**src/rtl/gated_reg_wr_arbiter.sv**
```systemverilog
// Round-robin write arbiter for a bank of clock-gated registers.
// Drives registered one-hot gate enables and a shared write-data bus.
module gated_reg_wr_arbiter #(
   parameter int NumReq    = 4,
   parameter int NumRegs   = 8,
   parameter int DataWidth = 8,
   parameter int MaxLock   = 4,
   localparam int AddrWidth = $clog2(NumRegs)
) (
   input  logic                          clk_i,
   input  logic                          rst_i,
   input  logic [NumReq-1:0]             req_valid_i,
   input  logic [NumReq-1:0]             req_lock_i,
   input  logic [NumReq*AddrWidth-1:0]   req_addr_i,
   input  logic [NumReq*DataWidth-1:0]   req_data_i,
   output logic [NumReq-1:0]             req_ready_o,
   output logic [NumRegs-1:0]            gate_en_o,
   output logic [DataWidth-1:0]          wdata_o,
   output logic                          addr_err_o,
   output logic                          busy_o
);

   localparam int ReqW = (NumReq > 1) ? $clog2(NumReq) : 1;
   localparam int CntW = $clog2(MaxLock + 1);
   localparam logic [ReqW:0]      NumReqW  = NumReq[ReqW:0];
   localparam logic [ReqW-1:0]    LastReq  = ReqW'(NumReq - 1);
   localparam logic [AddrWidth:0] NumRegsW = NumRegs[AddrWidth:0];
   localparam logic [CntW-1:0]    MaxLockW = CntW'(MaxLock);

   typedef enum logic {IDLE, LOCKED} state_e;

   state_e                state_q, state_d;
   logic [ReqW-1:0]       rr_ptr_q, rr_ptr_d;
   logic [ReqW-1:0]       owner_q, owner_d;
   logic [CntW-1:0]       cnt_q, cnt_d;
   logic [NumRegs-1:0]    gate_en_q, gate_en_d;
   logic [DataWidth-1:0]  wdata_q, wdata_d;
   logic                  err_q, err_d;

   logic [NumReq-1:0]     ready;
   logic [ReqW-1:0]       gnt_idx;
   logic [ReqW:0]         idx;
   logic                  found, hs, gnt_lock;
   logic [AddrWidth-1:0]  gnt_addr;
   logic [DataWidth-1:0]  gnt_data;

   function automatic logic [ReqW-1:0] inc(input logic [ReqW-1:0] v);
      return (v == LastReq) ? '0 : v + 1'b1;
   endfunction

   // Grant selection: owner only while locked, else first valid from rr_ptr.
   always_comb begin
      ready   = '0;
      gnt_idx = '0;
      found   = 1'b0;
      idx     = '0;
      if (state_q == LOCKED) begin
         if (req_valid_i[owner_q]) begin
            found   = 1'b1;
            gnt_idx = owner_q;
         end
      end else begin
         for (int i = 0; i < NumReq; i++) begin
            idx = {1'b0, rr_ptr_q} + (ReqW+1)'(i);
            if (idx >= NumReqW) idx = idx - NumReqW;
            if (!found && req_valid_i[idx[ReqW-1:0]]) begin
               found   = 1'b1;
               gnt_idx = idx[ReqW-1:0];
            end
         end
      end
      hs = found && !rst_i;
      if (hs) ready[gnt_idx] = 1'b1;
   end

   assign gnt_addr = req_addr_i[gnt_idx*AddrWidth +: AddrWidth];
   assign gnt_data = req_data_i[gnt_idx*DataWidth +: DataWidth];
   assign gnt_lock = req_lock_i[gnt_idx];

   always_comb begin
      state_d   = state_q;
      owner_d   = owner_q;
      cnt_d     = cnt_q;
      rr_ptr_d  = rr_ptr_q;
      gate_en_d = '0;
      wdata_d   = wdata_q;
      err_d     = 1'b0;
      if (hs) begin
         wdata_d  = gnt_data;
         rr_ptr_d = inc(gnt_idx);
         if ({1'b0, gnt_addr} < NumRegsW) gate_en_d[gnt_addr] = 1'b1;
         else err_d = 1'b1;
      end
      unique case (state_q)
         IDLE: begin
            if (hs && gnt_lock && (MaxLock > 1)) begin
               state_d = LOCKED;
               owner_d = gnt_idx;
               cnt_d   = CntW'(1);
            end
         end
         LOCKED: begin
            if (!hs) begin
               state_d  = IDLE;
               cnt_d    = '0;
               rr_ptr_d = inc(owner_q);
            end else begin
               cnt_d = cnt_q + 1'b1;
               if (!gnt_lock || cnt_d == MaxLockW) begin
                  state_d = IDLE;
                  cnt_d   = '0;
               end
            end
         end
      endcase
   end

   always_ff @(posedge clk_i) begin
      if (rst_i) begin
         state_q   <= IDLE;
         owner_q   <= '0;
         cnt_q     <= '0;
         rr_ptr_q  <= '0;
         gate_en_q <= '0;
         wdata_q   <= '0;
         err_q     <= 1'b0;
      end else begin
         state_q   <= state_d;
         owner_q   <= owner_d;
         cnt_q     <= cnt_d;
         rr_ptr_q  <= rr_ptr_d;
         gate_en_q <= gate_en_d;
         wdata_q   <= wdata_d;
         err_q     <= err_d;
      end
   end

   assign req_ready_o = ready;
   assign gate_en_o   = gate_en_q;
   assign wdata_o     = wdata_q;
   assign addr_err_o  = err_q;
   assign busy_o      = (state_q == LOCKED);

endmodule
```
**config.mk**
```make
export PLATFORM = ihp-sg13g2
export DESIGN_NAME = gated_reg_wr_arbiter
export DESIGN_NICKNAME = d
export VERILOG_FILES = /design/src/rtl/gated_reg_wr_arbiter.sv
export SDC_FILE = /design/constraint.sdc
export NUM_CORES = 1
export LEC_CHECK = 0
export BUFFER_PORTS_ARGS = -buffer_cell sg13g2_buf_2
export CAP_MARGIN = 20
export CORE_UTILIZATION = 45
export CTS_CLUSTER_DIAMETER = 200
export DETAILED_ROUTE_END_ITERATION = 6
export PLACE_DENSITY = 0.84
export SLEW_MARGIN = 20
export SYNTH_ARGS = -nofsm -noshare
export SYNTH_HDL_FRONTEND = slang
export SYNTH_SLANG_ARGS = --single-unit
```
**constraint.sdc**
```tcl
create_clock -name clk_i -period 1.3 [get_ports clk_i]
set_clock_uncertainty 0.05 [all_clocks]
set_input_delay 0.13 -clock clk_i [delete_from_list [all_inputs] [get_ports clk_i]]
set_output_delay 0.13 -clock clk_i [all_outputs]
set_load 0.05 [all_outputs]
```
# Word level (Yosys, flattened, before mapping)
# Cells that the tools add are included.
word_totals:
  out_inout_bits: 22
  regBits: 24
  input_bits: 54
  wordCells: 106
op_classes:
  n_addsub: 10
  muxes: 53
  n_eq_ne: 4
  order_cmp: 13
  shifts: 2
  bitwise: 2
  n_reduce_logical: 15
  n_mul: 1
op_table:
  columns: ["cell", "count"]
  rows:
  - ["2-bit two-way mux", 19]
  - ["32-bit by 6-bit indexed part select with 8-bit output", 1]
  - ["1-bit two-way mux", 20]
  - ["2-bit by 3-bit less-than comparator with 1-bit output (second input constant)", 6]
  - ["1-bit binary-select mux with 2-bit select", 6]
  - ["12-bit by 5-bit indexed part select with 3-bit output", 1]
  - ["3-bit greater-or-equal comparator (second input constant)", 3]
  - ["3-bit two-way mux", 3]
  - ["2-bit by 1-bit subtractor with 2-bit output (second input constant)", 4]
  - ["1-bit logical AND", 7]
  - ["2-bit by 2-bit adder with 3-bit output (second input constant)", 2]
  - ["3-bit case mux with 2 select lines", 1]
  - ["1-bit logical NOT", 5]
  - ["2-bit by 1-bit adder with 2-bit output (second input constant)", 2]
  - ["2-bit == test (second input constant)", 2]
  - ["3-bit by 4-bit less-than comparator with 1-bit output (second input constant)", 1]
  - ["2-bit by 2-bit multiplier with 4-bit output (second input constant)", 1]
  - ["4-bit two-way mux", 1]
  - ["2-bit by 1-bit adder with 3-bit output (second input constant)", 1]
  - ["3-bit by 1-bit adder with 3-bit output (second input constant)", 1]
  - ["1-bit demux with 3-bit select", 1]
  - ["3-bit == test (second input constant)", 1]
  - ["2-bit by 3-bit greater-or-equal comparator with 1-bit output (second input constant)", 1]
  - ["3-bit by 1-bit greater-or-equal comparator with 1-bit output (second input constant)", 1]
  - ["8 further kinds", 9]

# Depth between registers and ports, before layout
# Gate-level depths: netlist (run 1).
logic_depth:
  word_depth: 26
  depth_mapped: 10

# Worst setup path before layout (run 1)
# Ideal clock, no wire load.
synth_path:
  kind: "reg2out"
  start: "reg state_q (netlist: busy_o)"
  end: "out req_ready_o[0]"
  stages_incl_launch_ff: 10
  required_time_ps: 1120
  setup_slack_ps: -446
  arrival_ps: 1566
  path_buffers: 3
  cell_sequence: "dfrbpq_1 -> buf_2 -> and3_1 -> a21o_1 -> or2_1 -> buf_1 -> nor2b_2 -> buf_2 -> nand2_1 -> nor2_1"
synth_via:
  elab_chain_cells: 6
synth_lines:
  columns: ["element", "line_no", "source"]
  rows:
  - ["start: declaration", "32", "state_e state_q, state_d;"]
  - ["start signal: assignment", "128", "state_q <= state_d;"]
  - ["2-bit two-way mux", "57", "if (state_q == LOCKED) begin"]
  - ["2-bit by 3-bit less-than comparator with 1-bit output (implied by the code) or 2-bit by 1-bit greater-or-equal comparator with 1-bit output (tied branches)", "73", "if (hs) ready[gnt_idx] = 1'b1;"]
  - ["1-bit logical AND (implied by the code)", "73", null]
  - ["1-bit two-way mux (implied by the code)", "73", null]
  - ["1-bit demux with 2-bit select", "73", null]
  - ["4-bit two-way mux *", "73", null]
  - ["end: declaration", "16", "output logic [NumReq-1:0] req_ready_o,"]
# Every way passes the cells marked *; elsewhere a longest branch is shown, timed or not.

# Worst setup path in the final report (run 1)
layout_path:
  start: "reg owner_q[0]"
  end: "out req_ready_o[2]"
layout_via:
  elab_chain_cells: 9
layout_lines:
  columns: ["element", "line_no", "source"]
  rows:
  - ["start: declaration", "34", "logic [ReqW-1:0] owner_q, owner_d;"]
  - ["start signal: assignment", "129", "owner_q <= owner_d;"]
  - ["1-bit binary-select mux with 2-bit select", "58", "if (req_valid_i[owner_q]) begin"]
  - ["1-bit two-way mux (implied by the code)", "58", null]
  - ["2-bit two-way mux", "58", null]
  - ["2-bit two-way mux", "57", null]
  - ["2-bit by 3-bit less-than comparator with 1-bit output (implied by the code) or 2-bit by 1-bit greater-or-equal comparator with 1-bit output (tied branches)", "73", null]
  - ["1-bit logical AND (implied by the code)", "73", null]
  - ["1-bit two-way mux (implied by the code)", "73", null]
  - ["1-bit demux with 2-bit select", "73", null]
  - ["4-bit two-way mux *", "73", null]
# Every way passes the cells marked *; elsewhere a longest branch is shown, timed or not. The select of a mux whose other input is x is not followed.

==> results of run 1 <==
power by group:
part	switching [mW]	total, mW	internal [mW]
sequential	0.0844	1.36	1.27
clock	0.171	0.339	0.168
combinational	1.07	2.42	1.35
total	1.33	4.12	2.79
cell families after synthesis:
logic type / share of synthesized area
other cells: 0.00507
buf+inv: 0.0640
xor+xnor: 0.0101
flops: 0.411
mux: 0.198
compound gates: 0.0862
simple gates: 0.226
cell type report:
class                      instances  area (µm²)
inverter                           8        47.2
sequential                        24        1180
tie                               25         181
fill                             229        1440
multi-input combinational        119        1580
timing repair buffer             125        1460
clock buffer                       8        94.3
stage by stage:
| stage | setup TNS (ns) | cells |
|---|---|---|
| global route | -6.68 | 309 |
| finish | -4.56 | 309 |
| global placement | -1.71 | 284 |
| floorplan | -1.36 | 188 |
| CTS | -3.26 | 305 |
| detailed placement | -2.26 | 284 |
placed cells by master, fill, tap and decap left out:
| master | instances |
|---|---|
| nor4_1 | 1 |
| nor2_2 | 6 |
| nand2b_2 | 1 |
| nor2b_2 | 1 |
| inv_1 | 6 |
| nand2_2 | 6 |
| tiehi | 24 |
| nor3_1 | 5 |
| nand2_1 | 9 |
| a21o_1 | 3 |
| and3_1 | 1 |
| nand3_1 | 3 |
| a221oi_1 | 2 |
| mux2_1 | 4 |
| buf_2 | 81 |
| a22oi_1 | 1 |
| nor2b_1 | 8 |
| dfrbpq_1 | 20 |
| tielo | 1 |
| nand2b_1 | 15 |
| o21ai_1 | 11 |
| nor3_2 | 5 |
| buf_1 | 29 |
| xnor2_1 | 2 |
| and2_1 | 1 |
| buf_4 | 7 |
| mux4_1 | 13 |
| nand4_1 | 2 |
| dfrbpq_2 | 4 |
| inv_2 | 2 |
| a21oi_1 | 5 |
| or2_1 | 2 |
| nor2_1 | 10 |
| buf_8 | 10 |
| a21oi_2 | 2 |
| buf_16 | 6 |
worst max-delay path, stage by stage (launching register included):
cell and delay [ns]:
dfrbpq_2 0.21, mux2_1 0.16, and3_1 0.10, a21o_1 0.13, a21o_1 0.15, buf_8 0.10
buf_16 0.07, nor3_2 0.11, buf_8 0.12
path summary, 6_finish.rpt:
path,start,endpoint,slack [ns],cells after the start
worst max register to register,owner_q[0],wdata_o[1],-0.22,11
worst min-delay path,rst_i,cnt_q[2],0.09,3
worst max-delay path,owner_q[0],req_ready_o[2],-0.23,8
worst min register to register,cnt_q[2],cnt_q[2],0.24,2
state kept, by name, summed over array words and instances, names as in the netlist:
signal and cells:
owner_q 2, busy_o 1, rr_ptr_q 2, cnt_q 3, gate_en_o 8, wdata_o 8
layer usage:
metal | share of wire | vias to the layer above | global-route usage
Metal2 | 0.52 | 749 | 0.207
Metal5 | 0 | - | 0
Metal4 | 0.043 | 0 | 0.00626
Metal1 | - | 866 | -
Metal3 | 0.44 | 64 | 0.128
what timing repair did:
action	CTS	global route
setup endpoints to repair	27	28
endpoints found under the hold margin	0	0
gates resized for setup	41	13
setup buffers	13	5
pin swaps	16	10
==> flow_summary_export.csv, run 1 <==
group,metric,value,unit
clock_network,clk_path_buf_depth,2,
place,gp_congestion,0.629,
grt,antenna_found_initial,0,
floorplan,rows,20,
clock_network,cts_hold_buf,0,
clock_network,numClockSinks,24,
drt,wl_metal2,4140,µm
place,io_buffers,74,
synth,synth_top_area_frac,0.411,
place,post-dp-hpwl,5730,µm
sta,layout_setup_ws,-0.230,ns
sta,finalMaxSlewViolations,0,
clock_network,cts_tree,"built",
drt,first_iter_violations,161,
critical_path,path_max_fanout,3,
run,max_cap_violations,0,
grt,grt_max_degree,9,
critical_path,required,1.12,ns
sta,drv_fanout,0,
synth,syn_inst,165,
floorplan,dieHeight,115,µm
drt,wl_metal3,3460,µm
sta,max_slew_margin,0.913,
place,placed_area,3900,µm²
grt,grt_pass1_wl,11600,µm
synth,yosys.area.top_type,"dfrbpq_1",
final_layout,fin_area,4550,µm²
synth,synth_area,2860,µm²
run_status,outcome,"complete, but fails checks",
sta,fin_hold_ws,0.0918,ns
synth,yosysMostFrequentCell,"dfrbpq_1",
sta,fmax,654,MHz
sta,worst_pin_slew,0.217,ns
pwr,p_leak,137,nW
drt,remaining_drc_errors,0,
clock_network,insertion_delay,0.20,ns
sta,hold_viol_final,0,
clock_network,clock-root-buffer,"buf_4",
synth,netlist_top_cells_count,"dfrbpq_1, nand2b_1, nor2_1, nand2_1, mux4_1",
final_layout,syn2layout_area_growth,58.8,%
critical_path,critPathLaunchType,"register",
drt,wire_per_inst,25.7,µm
drt,vias,1679,
pwr,total_power,4.12,mW
sta,setup_violations,28,
sta,rsz0062_at_grt,"true",
grt,grt_usage,0.0827,
floorplan,core_area,5990,µm²
drt,antenna_left,0,
floorplan,taps,0,
final_layout,fin_nets,362,
drt,wl_metal4,344,µm
clock_network,numCtsBuffers,5,
floorplan,dieArea,13200,µm²
pwr,p_per_area,906,nW/µm²
synth,yosysWarnings,1,
critical_path,end_kind,"output pin",
drt,drt_wl_total,7940,µm
synth,synth_ff_type,"dfrbpq_1",
synth,syn_avg_cell_area,17.4,µm²
floorplan,start_util,0.478,
final_layout,diodes,0,
sta,period_needed,1.53,ns
grt,globalRouteOverflowTotal,0,
clock_network,htree_levels,2,
synth,synth-seq-cells,24,
clock_network,clk_pin_slew,0.05,ns
floorplan,die_w,115,µm
drt,via_per_inst,5.43,
worst_hold_path,hold_path.class,"in -> reg",
critical_path,worstSetupPathType,"reg -> out",
pwr,ir_drop,12500,µV
run_status,violations,"negative setup slack",
synth,synth.distinct_cells,30,
critical_path,arrival,1.35,ns
final_layout,final_util,0.759,
final_layout,drive_gt1_frac,0.424,
floorplan,ios,76,
synth,yosys-top-cells-area,"dfrbpq_1, mux4_1, nand2b_1",
synth,seq_area_frac_synth,0.411,
grt,first_global_vias,1743,
sta,fin_crit_sh,1.18,
drt,dr.pass1.iters,4,
place,preCtsSetupSlack,-0.159,ns
Power figures use the tool's default switching activity.
==> inputs of run 2 (changes only) <==
--- a/config.mk
+++ b/config.mk
@@ -7,10 +7,10 @@
 export LEC_CHECK = 0
 export BUFFER_PORTS_ARGS = -buffer_cell sg13g2_buf_2
 export CAP_MARGIN = 20
-export CORE_UTILIZATION = 45
+export CORE_UTILIZATION = 43
 export CTS_CLUSTER_DIAMETER = 200
 export DETAILED_ROUTE_END_ITERATION = 6
-export PLACE_DENSITY = 0.84
+export PLACE_DENSITY = 0.81
 export SLEW_MARGIN = 20
 export SYNTH_ARGS = -nofsm -noshare
 export SYNTH_HDL_FRONTEND = slang
==> run 2 against run 1 <==
The run still ends with negative setup slack unresolved. Sequential power about the same. Register-to-register slack worse by 0.04 ns. Design area up 3.3%. Flip-flop and latch count unchanged. First-iteration DRC count down 12%. Clock power down 1%. Critical endpoint unchanged. Total power up 1.3%. Cell count up 6.1%. Core utilization down 3.0 points. Global-route usage down 0.31 points.
==> flow_summary_export.csv, run 2 (same netlist as run 1, synthesis figures left out) <==
group,metric,value,unit
run_status,outcome,"complete, but fails checks",
run_status,violations,"negative setup slack",
final_layout,fin_nets,381,
drt,dr.pass1.iters,4,
clock_network,insertion_delay,0.20,ns
pwr,p_sw_frac,0.324,
place,gp_congestion,0.575,
pwr,power.share.sequential,0.324,
critical_path,critPathLaunchType,"register",
floorplan,taps,0,
drt,wl_metal4,606,µm
sta,layout_setup_ws,-0.275,ns
sta,hold_viol_final,0,
sta,rsz0062_at_grt,"true",
floorplan,rows,21,
drt,remaining_drc_errors,0,
place,io_buffers,74,
critical_path,arrival,1.40,ns
final_layout,mostFrequentLayoutCell,"buf_2",
grt,first_global_vias,1731,
pwr,p_sw,1.35,mW
drt,via_per_inst,5.35,
clock_network,clock-root-buffer,"buf_4",
pwr,ir_drop,6120,µV
final_layout,final_cell_mix,"buf_2, buf_1, tiehi",
pwr,total_power,4.18,mW
drt,dr.max_layer_used,"Metal4",
floorplan,ios,76,
critical_path,r2r_end,"wdata_o[1]",
critical_path,rr_worst_depth,11,
clock_network,numClockSinks,24,
final_layout,diodes,0,
pwr,comb_power_share,0.595,
critical_path,cp_top_family,"buffers and inverters",
final_layout,drive_gt1_frac,0.445,
drt,vias,1754,
clock_network,clk_pin_slew,0.05,ns
grt,grt_max_degree,9,
critical_path,crit_cells,9,
worst_hold_path,hold_path.class,"in -> reg",
critical_path,cpPeakStageDelay,0.21,ns
sta,fin_crit_sh,1.21,
pwr,p_per_area,889,nW/µm²
critical_path,r2r_setup_slack,-0.26,ns
clock_network,numCtsBuffers,5,
pwr,p_leak,151,nW
final_layout,syn2layout_area_growth,64.0,%
sta,period_needed,1.58,ns
grt,antenna_found_initial,0,
critical_path,worst-path-buf-inv,5,
drt,wl_metal2,4610,µm
drt,wl_metal3,3000,µm
critical_path,end_kind,"output pin",
floorplan,start_util,0.445,
final_layout,final_util,0.729,
floorplan,dieArea,13600,µm²
sta,setup_violations,28,
floorplan,dieHeight,117,µm
grt,globalRouteOverflowTotal,0,
grt,grt_usage,0.0795,
sta,fin_hold_ws,0.0671,ns
critical_path,timing.rr.start,"owner_q[0]",
run,max_cap_violations,0,
clock_network,clk_path_buf_depth,2,
pwr,power.internal,2.82,mW
sta,worst_pin_slew,0.234,ns
critical_path,worstSetupPathType,"reg -> out",
critical_path,cp_slowest_cell,"dfrbpq_2",
sta,fmax,635,MHz
floorplan,core_area,6440,µm²
place,post-dp-hpwl,5760,µm
floorplan,die_w,117,µm
clock_network,htree_levels,2,
clock_network,cts_tree,"built",
pwr,clkPwrFrac,0.080,
critical_path,worstSetupStartpoint,"owner_q[0]",
drt,antenna_left,0,
drt,wire_per_inst,25.0,µm
grt,grt_pass1_wl,12000,µm
critical_path,required,1.12,ns
sta,max_slew_margin,0.907,
critical_path,endpoint,"req_ready_o[2]",
drt,drt_wl_total,8210,µm
sta,finalMaxSlewViolations,0,
critical_path,crit_chain,"buf_2 > mux2_1 > a21o_1 > buf_2 > a21o_2 > buf_8 > buf_16 > nor3_2 > buf_8",
drt,first_iter_violations,142,
sta,drv_fanout,0,
critical_path,path_max_fanout,4,
run 2: per-layer routing:
metal,track usage,vias to the layer above
Metal3,0.106,96
Metal1,-,904
Metal5,0,-
Metal4,0.00386,0
Metal2,0.225,754
run 2: what timing repair did:
action / 4_1_cts / 5_1_grt
pin swaps: 19 / 12
setup buffers: 29 / 9
setup endpoints to repair: 28 / 28
hold buffers: 0 / 0
gates resized for setup: 48 / 25
run 2: final cells by class:
type	count	area, µm²
Inverter	8	45.4
Tie cell	25	181
Timing Repair Buffer	144	1590
Fill cell	282	1740
Sequential cell	24	1180
Multi-Input combinational cell	119	1600
Clock buffer	8	94.3
run 2: how the worst min path moves through the flow:
stage | startpoint | endpoint | slack, ns | cells after the start
3_5_place_dp | cnt_q[2] | cnt_q[2] | 0.22 | 2
4_1_cts | rst_i | cnt_q[0] | 0.06 | 2
5_1_grt | rst_i | cnt_q[0] | 0.06 | 2
2_1_floorplan | cnt_q[2] | cnt_q[2] | 0.21 | 2
3_3_place_gp | cnt_q[2] | cnt_q[2] | 0.22 | 2
6_report | rst_i | cnt_q[0] | 0.07 | 2
run 2: per-stage QoR:
step           instances  area [µm²]  TNS, ns  worst slack (ns)
2_1_floorplan        188        3120    -1.36            -0.130
3_3_place_gp         289        3940    -3.07            -0.171
3_5_place_dp         289        3940    -4.09            -0.239
4_1_cts              323        4550    -3.54            -0.247
5_1_grt              328        4700    -7.82            -0.353
6_report             328        4700    -5.64            -0.275
run 2: power by group through the flow:
stage                     clock network [mW]  registers [mW]  logic (mW)
final                                  0.335            1.35        2.49
after global routing                   0.371            1.37        2.63
after CTS                              0.339            1.34        2.26
after detailed placement                   0            1.36        1.75
after global placement                     0            1.36        1.72
after floorplan                            0            1.57        1.13
==> inputs of run 3 (changes only) <==
--- a/config.mk
+++ b/config.mk
@@ -11,6 +11,7 @@
 export CTS_CLUSTER_DIAMETER = 200
 export DETAILED_ROUTE_END_ITERATION = 6
 export PLACE_DENSITY = 0.81
+export SETUP_SLACK_MARGIN = 0.3
 export SLEW_MARGIN = 20
 export SYNTH_ARGS = -nofsm -noshare
 export SYNTH_HDL_FRONTEND = slang
==> run 3 against run 2 <==
The flow still finishes with violations (negative setup slack). Die area is the same. Critical path depth grew 3. Register-to-register slack lost 0.098 ns. First-iteration DRC count grew 35%. Hold slack gained 0.0059 ns. Combinational power is essentially flat. Wire length grew 2.4%. Design area grew 0.46%. Cell count shrank 0.30%. Worst setup slack lost 0.083 ns. Global-route usage shrank 0.23 points. Critical endpoint is now owner_q[0]. Largest cell class is now non-clock buffers.
==> flow_summary_export.csv, run 3 (same netlist as run 1, synthesis figures left out) <==
group,metric,value,unit
run_status,outcome,"complete, but fails checks",
run_status,violations,"negative setup slack",
clock_network,clock-root-buffer,"buf_4",
place,gp_congestion,0.588,
drt,remaining_drc_errors,0,
sta,fin_crit_sh,1.28,
final_layout,final-instance-count-excl-fill,327,
sta,layout_setup_ws,-0.358,ns
pwr,clkPwrFrac,0.081,
critical_path,crit_chain,"mux2_1 > and3_1 > a21o_1 > buf_1 > buf_2 > or2_1 > nor2b_2 > buf_2 > buf_8 > nand3_1 > buf_4 > mux2_1",
final_layout,syn2layout_area_growth,64.8,%
sta,drv_fanout,0,
grt,grt_usage,0.0772,
sta,period_needed,1.66,ns
drt,wl_metal4,511,µm
clock_network,clk_pin_slew,0.05,ns
clock_network,numClockSinks,24,
worst_hold_path,hold_path.class,"in -> reg",
pwr,p_sw,1.35,mW
grt,first_global_vias,1684,
clock_network,insertion_delay,0.20,ns
run,max_cap_violations,0,
floorplan,dieHeight,117,µm
final_layout,mostFrequentLayoutCell,"buf_2",
pwr,p_per_area,882,nW/µm²
critical_path,cp_slowest_cell,"dfrbpq_2",
critical_path,cpPeakStageDelay,0.20,ns
critical_path,path_max_fanout,3,
grt,globalRouteOverflowTotal,0,
critical_path,critPathLaunchType,"register",
pwr,comb_power_share,0.595,
place,post-dp-hpwl,5740,µm
grt,antenna_found_initial,0,
floorplan,die_w,117,µm
grt,grt_max_degree,9,
final_layout,fin_area,4720,µm²
drt,dr.pass1.iters,4,
drt,first_iter_violations,191,
drt,antenna_left,0,
floorplan,taps,0,
final_layout,diodes,0,
sta,setup_violations,28,
pwr,power.internal,2.81,mW
final_layout,final_util,0.733,
drt,drt_wl_total,8410,µm
sta,max_slew_margin,0.914,
clock_network,cts_hold_buf,0,
sta,worst_pin_slew,0.215,ns
final_layout,fin_nets,380,
drt,via_per_inst,5.40,
critical_path,r2r_setup_slack,-0.36,ns
sta,rsz0062_at_grt,"true",
clock_network,htree_levels,2,
final_layout,drive_gt1_frac,0.416,
place,dp.cells,296,
floorplan,start_util,0.445,
floorplan,core_area,6440,µm²
pwr,power.share.sequential,0.324,
clock_network,numCtsBuffers,5,
critical_path,worstSetupPathType,"reg -> reg",
drt,wire_per_inst,25.7,µm
clock_network,cts_tree,"built",
pwr,ir_drop,10200,µV
floorplan,ios,76,
sta,fmax,603,MHz
drt,wl_metal3,3070,µm
place,io_buffers,74,
floorplan,rows,21,
grt,grt_pass1_wl,11600,µm
sta,hold_viol_final,0,
critical_path,required,1.33,ns
critical_path,end_kind,"register",
drt,wl_metal2,4820,µm
pwr,p_leak,154,nW
pwr,p_sw_frac,0.324,
clock_network,clk_path_buf_depth,2,
place,placed_area,3960,µm²
sta,finalMaxSlewViolations,0,
critical_path,arrival,1.69,ns
final_layout,final_cell_mix,"buf_2, buf_1, tiehi",
drt,vias,1767,
floorplan,dieArea,13600,µm²
==> run 3: cell count changes in the layout (fill, tap and decap cells not counted), sizes merged <==
| cell | change |
|---|---|
| buf | -1 |
==> run 3: stage by stage <==
stage               total power [mW]  hold slack [ns]  setup WS, ns  setup TNS, ns
floorplan                       2.70            0.205        -0.127          -1.35
global placement                3.06            0.222        -0.197          -2.84
detailed placement              3.09            0.222        -0.258          -3.91
CTS                             3.88           0.0846        -0.255          -4.65
global route                    4.34           0.0707        -0.430          -9.75
finish                          4.16           0.0730        -0.358          -7.61
==> run 3: final timing paths <==
| kind | start | end | cells past startpoint |
|---|---|---|---|
| max | owner_q[0] | owner_q[0] | 12 |
| min | rst_i | rr_ptr_q[1] | 2 |
| max reg2reg | owner_q[0] | owner_q[0] | 12 |
| min reg2reg | cnt_q[2] | cnt_q[2] | 2 |
==> run 3: critical path, delay by kind of cell (launching register included) <==
kind	cells	cell delay (ns)
AOI/OAI and AO/OA	1	0.10
DFF	1	0.20
muxes	2	0.28
and+or+nand+nor	4	0.48
buffers and inverters	5	0.44
==> run 3: timing repair <==
action                                  CTS  global route
resized for setup                        45            21
pin swaps                                 9            12
endpoints found under the setup margin   28            28
setup buffers                            17             6
endpoints found under the hold margin     0             0
==> run 3: area by class of cell <==
| class | count | area (µm²) |
|---|---|---|
| Clock buffer | 8 | 94.3 |
| Inverter | 8 | 45.4 |
| Multi-Input combinational cell | 119 | 1590 |
| Timing Repair Buffer | 143 | 1630 |
| Sequential cell | 24 | 1180 |
| Fill cell | 273 | 1720 |
| Tie cell | 25 | 181 |
==> run 3: power groups by stage <==
stage	clock [mW]	combinational, mW	sequential (mW)
after floorplan	0	1.13	1.57
final	0.338	2.47	1.35
after global placement	0	1.71	1.34
after detailed placement	0	1.74	1.35
after global routing	0.379	2.60	1.36
after CTS	0.343	2.20	1.34
==> run 3: routing by layer <==
metal   vias up  GRT usage  share of wire
Metal1      906          -              -
Metal2      784      0.217           0.57
Metal3       77      0.102           0.37
Metal4        0    0.00737          0.061
Metal5        -          0              0
